==> src/rtl/stall_controller.sv <==
// Pipeline stall/flush controller: per-latch enables and clears from memory
// handshakes and hazards, plus stall accounting and a sticky stall watchdog.
module stall_controller #(
    parameter int NSTAGES = 5,
    parameter int REGW    = 5,
    parameter int CW      = 16,
    parameter int TOUT    = 255
) (
    input  logic               CLK,
    input  logic               RST,
    input  logic               ihit,
    input  logic               dreq,
    input  logic               dhit,
    input  logic               ex_memread,
    input  logic [REGW-1:0]    ex_rd,
    input  logic [REGW-1:0]    de_rs,
    input  logic [REGW-1:0]    de_rt,
    input  logic               branch_taken,
    input  logic               halt,
    output logic [NSTAGES-1:0] en,
    output logic [NSTAGES-1:0] flush,
    output logic [1:0]         state,
    output logic [CW-1:0]      stall_cnt,
    output logic               timeout
);

    typedef enum logic [1:0] {
        RUN    = 2'd0,
        DWAIT  = 2'd1,
        IWAIT  = 2'd2,
        HALTED = 2'd3
    } state_t;

    localparam int          M       = NSTAGES - 2;
    localparam logic [CW-1:0] CNT_MAX = {CW{1'b1}};
    localparam logic [CW-1:0] TOUT_C  = CW'(TOUT);

    state_t               state_q, state_d;
    logic [CW-1:0]        stall_cnt_q, stall_cnt_d;
    logic [CW-1:0]        consec_q, consec_d;
    logic                 timeout_q, timeout_d;
    logic [NSTAGES-1:0]   en_c, flush_c;
    logic                 lu;
    logic                 stall;

    assign lu = ex_memread && (ex_rd != '0) && ((ex_rd == de_rs) || (ex_rd == de_rt));

    // Enables and clears are a zero-latency function of inputs and the registered state.
    always_comb begin
        en_c    = '0;
        flush_c = '0;
        state_d = state_q;
        if (RST) begin
            state_d = RUN;
        end else if (state_q == HALTED) begin
            state_d = HALTED;
        end else begin
            if (dreq && !dhit) begin
                state_d = DWAIT;
            end else if (dreq && dhit && !ihit) begin
                en_c[NSTAGES-1] = 1'b1;
                flush_c[M]      = 1'b1;
                state_d         = IWAIT;
            end else if (!dreq && !ihit) begin
                state_d = IWAIT;
            end else if (ihit && branch_taken) begin
                en_c       = '1;
                flush_c[1] = 1'b1;
                flush_c[2] = 1'b1;
                state_d    = RUN;
            end else if (ihit && lu) begin
                en_c       = '1;
                en_c[0]    = 1'b0;
                en_c[1]    = 1'b0;
                flush_c[2] = 1'b1;
                state_d    = RUN;
            end else begin
                en_c    = '1;
                state_d = RUN;
            end
            // A halt that leaves MEM/WB this cycle freezes the pipe for good.
            if (halt && en_c[NSTAGES-1]) begin
                state_d = HALTED;
            end
        end
    end

    assign stall = !RST && (state_q != HALTED) && !en_c[0];

    always_comb begin
        stall_cnt_d = stall_cnt_q;
        consec_d    = consec_q;
        timeout_d   = timeout_q;
        if (stall) begin
            if (stall_cnt_q != CNT_MAX) begin
                stall_cnt_d = stall_cnt_q + 1'b1;
            end
            if (consec_q != CNT_MAX) begin
                consec_d = consec_q + 1'b1;
            end
            if (consec_d == TOUT_C) begin
                timeout_d = 1'b1;
            end
        end else if (en_c[0]) begin
            consec_d = '0;
        end
    end

    always_ff @(posedge CLK) begin
        if (RST) begin
            state_q     <= RUN;
            stall_cnt_q <= '0;
            consec_q    <= '0;
            timeout_q   <= 1'b0;
        end else begin
            state_q     <= state_d;
            stall_cnt_q <= stall_cnt_d;
            consec_q    <= consec_d;
            timeout_q   <= timeout_d;
        end
    end

    assign en        = en_c;
    assign flush     = flush_c;
    assign state     = state_q;
    assign stall_cnt = stall_cnt_q;
    assign timeout   = timeout_q;

endmodule

==> config.mk <==
export PLATFORM = asap7
export DESIGN_NAME = stall_controller
export DESIGN_NICKNAME = d
export VERILOG_FILES = /design/src/rtl/stall_controller.sv
export SDC_FILE = /design/constraint.sdc
export NUM_CORES = 1
export LEC_CHECK = 0
export ABC_AREA = 1
export BUFFER_PORTS_ARGS = -buffer_cell BUFx2_ASAP7_75t_R
export CAP_MARGIN = 20
export CORE_ASPECT_RATIO = 1.4
export CORE_UTILIZATION = 40
export CORNER = WC
export DETAILED_ROUTE_END_ITERATION = 6
export GPL_TIMING_DRIVEN = 0
export PLACE_DENSITY = 0.61
export SLEW_MARGIN = 5
export SYNTH_ARGS = -nofsm -noshare
export SYNTH_HDL_FRONTEND = slang
export SYNTH_SLANG_ARGS = --single-unit
==> constraint.sdc <==
# times in ps, capacitances in fF
create_clock -name CLK -period 440 [get_ports CLK]
set_clock_uncertainty 10 [all_clocks]
set_input_delay 66 -clock CLK [delete_from_list [all_inputs] [get_ports CLK]]
set_output_delay 66 -clock CLK [all_outputs]
set_load 2 [all_outputs]
==> flow_metrics.py <==
metrics = {
    "die": {
        "chipHeight_um": 13.6,
        "io_pins": 52,
        "dieArea_sq_um": 140,
        "rows": 42,
        "coreArea_sq_um": 93.1,
        "initial_core_util": 0.413,
        "die_w_um": 10.3,
    },
    "global_route": {
        "grt_pass1_vias": 2852,
        "grt_max_degree": 11,
        "grt.overflow.total": 0,
        "grt_first_pass_wirelength_um": 1250,
        "grtUsageTotal": 0.0690,
    },
    "clock_tree": {
        "cts_tree": "done",
        "cts_buffers": 5,
        "h-tree-depth": 2,
        "ctsHoldBuffers": 0,
        "path_clk_slew_ps": 34,
        "cts_buffer_depth": 2,
        "clk_latency_ps": 80,
        "cts.sinks": 35,
        "cts_root_buf": "BUFx4",
    },
    "power": {
        "peakVddDrop_uv": 1460,
        "switching_share": 0.268,
        "p_sw_uw": 42.9,
        "p_leak_uw": 0.691,
        "p_seq_frac": 0.474,
        "powerDensity_nw_per_um2": 3180,
        "p_comb_frac": 0.220,
        "pwr-share-clk": 0.306,
        "p_int_uw": 116,
    },
    "run_status": {
        "violations": "setup timing",
        "status": "finished, violations left",
    },
    "timing": {
        "tns_ps": -608,
        "relSlewSlack": 0.698,
        "slew_violations": 0,
        "clock.fmax_ghz": 2.14,
        "layout_min_cycle_time_ps": 468,
        "tightest_slew_ps": 96.5,
        "rsz0062_at_grt": "yes",
        "fin_ws_ps": -28.2,
        "hold_viol_final": 0,
        "post-route-period-util": 1.06,
        "setup_viol": 33,
    },
    "layout": {
        "nets": 446,
        "area_delta_synth_final_pct": 31.1,
        "n_antenna_cell": 0,
        "drive_gt1_frac": 0.491,
        "final_area_sq_um": 50.4,
        "fillCellCount": 532,
    },
    "yosys": {
        "post_synth.cell_area_avg_sq_um": 0.117,
        "yosysTopAreaCell": "DFFHQNx1",
        "synth_fa_ha_area_frac": 0,
        "synthSimpleGateAreaFrac": 0.330,
        "synth_warnings": 1,
        "ys_types": 29,
        "ys_top_cells_by_area": "DFFHQNx1, XOR2x2, NOR2x1, NAND2x1, AOI21x1",
        "synth_comb_area_leader": "simple AND/OR/NAND/NOR gates",
        "synth_xor_xnor_area_share": 0.117,
        "synth_top_area_share": 0.266,
        "ys_ff_latch": 35,
        "syn_inst": 329,
        "synth_compound_area_frac": 0.194,
        "seq_area_frac_synth": 0.266,
        "synth_area_sq_um": 38.4,
    },
    "setup_path": {
        "worstRegToRegCells": 12,
        "cp_data_arrival_time_ps": 515,
        "end_kind": "flip-flop",
        "cp.required_ps": 487,
        "start_kind": "flip-flop",
        "worstPathMaxFanout": 6,
        "worstSetupPathType": "flip-flop to flip-flop",
    },
    "placed_design": {
        "place_area_sq_um": 44.8,
        "io_buffers": 48,
        "gp_congestion": 0.530,
        "place_hpwl_um": 558,
    },
    "worst_hold_path": {
        "hp-class": "input pin to flip-flop",
        "holdPathStages": 2,
    },
    "run": {
        "cap_violations": 0,
    },
    "routing": {
        "route.vias.total": 2826,
        "route.detailed.drc": 0,
        "drtAntennaViolNets": 0,
        "dr.pass1.iters": 3,
        "drt-initial-drc-count": 40,
        "viasPerCell": 5.56,
        "routed_wl_um": 734,
        "wire_per_inst_um": 1.44,
    },
}
cells in the final DEF, fill, tap and decap left out, types with 8 or more instances in the layout:
cell / count
BUFx2: 85
XOR2x2: 26
NAND2x1: 15
INVx1: 47
DFFHQNx1: 35
NOR2x1: 34
AND2x2: 23
NAND2x2: 21
OA21x2: 12
AOI21x1: 24
OAI21x1: 8
AO21x1: 27
worst max-delay path: stages (launching register included):
cell and delay, ps:
DFFHQNx1 98, NOR2x2 28, NOR2x2 21, AND3x4 41, AND2x4 30, INVx2 11
OAI21x1 22, BUFx6f 33, NOR2x2 33, AND2x4 51, BUFx12f 33, NAND2x2 14
AOI21x1 17
cells in the mapped netlist (all sizes together):
cell type  count
OR4            2
TIELO          1
DFFHQN        35
NAND3          7
AND2          25
NOR2          41
XNOR2          2
NAND2         36
OR3            8
OAI21          8
AOI22          1
AND4           2
BUF           14
INV           50
OR2            1
NOR3           5
AO21          27
AOI21         24
AND3           2
XOR2          26
OA21          12
final cells by class:
| cell class | count | area (sq um) | area share |
|---|---|---|---|
| buffer | 12 | 1.22 | 0.0243 |
| clock buffer | 8 | 0.816 | 0.0162 |
| inverter | 50 | 2.26 | 0.0449 |
| multi-input combinational | 229 | 26.2 | 0.520 |
| sequential | 35 | 10.2 | 0.203 |
| tap | 84 | 2.45 | 0.0486 |
| tie | 2 | 0.0875 | 0.00174 |
| timing repair buffer | 88 | 7.14 | 0.142 |
power by group through the flow:
stage          Combinational [uW]  Sequential [uW]  Clock, uW
4_1_cts                      35.4             75.9       49.9
5_1_grt                      36.9             75.9       52.1
2_1_floorplan                21.2             79.2          0
3_3_place_gp                 28.6             79.3          0
3_5_place_dp                 28.6             79.3          0
6_report                     35.2             75.9       49.0
registers in the layout (all words and copies together), names as in the netlist:
register and flops:
consec_q 16, timeout 1, state 2, stall_cnt 16
kinds of logic after synthesis:
logic type | count (synthesis)
AO/OA/AOI/OAI | 72
XOR/XNOR | 28
buffers and inverters | 64
flip-flops | 35
other | 1
AND/OR/NAND/NOR | 129
what timing repair did:
item / CTS / global route
endpoints found under the setup margin: 38 / 38
cloned: 3 / 0
setup buffers: 37 / 1
gates resized for setup: 36 / 3
pin swaps: 26 / 14
metal layers:
metal | vias up | GRT usage | wire length, um
M1 | 1209 | - | -
M2 | 1503 | 0.134 | 281
M3 | 98 | 0.154 | 383
M4 | 16 | 0.0258 | 51
M5 | 0 | 0.0193 | 18
M6 | 0 | 0 | 0
M7 | - | 0 | 0
per-stage QoR:
step                      power [uW]  setup slack [ps]   util  std cells  hold slack (ps)
after floorplan                  100             -68.2      -        330             66.4
after global placement           108              -108  0.482        462             70.0
after CTS                        161             -33.9  0.539        508             2.79
after detailed placement         108              -108  0.482        462             71.5
final                            160             -28.2  0.541        508             4.09
after global routing             165             -46.4  0.541        508             3.26
final timing paths:
path / from / endpoint / slack [ps]
worst max-delay path: state[0] / stall_cnt[11] / -28
worst min-delay path: RST / consec_q[2] / 4
worst max register to register: state[0] / stall_cnt[11] / -28
worst min register to register: timeout / timeout / 70
No activity file was read; power rests on OpenSTA's default activity.
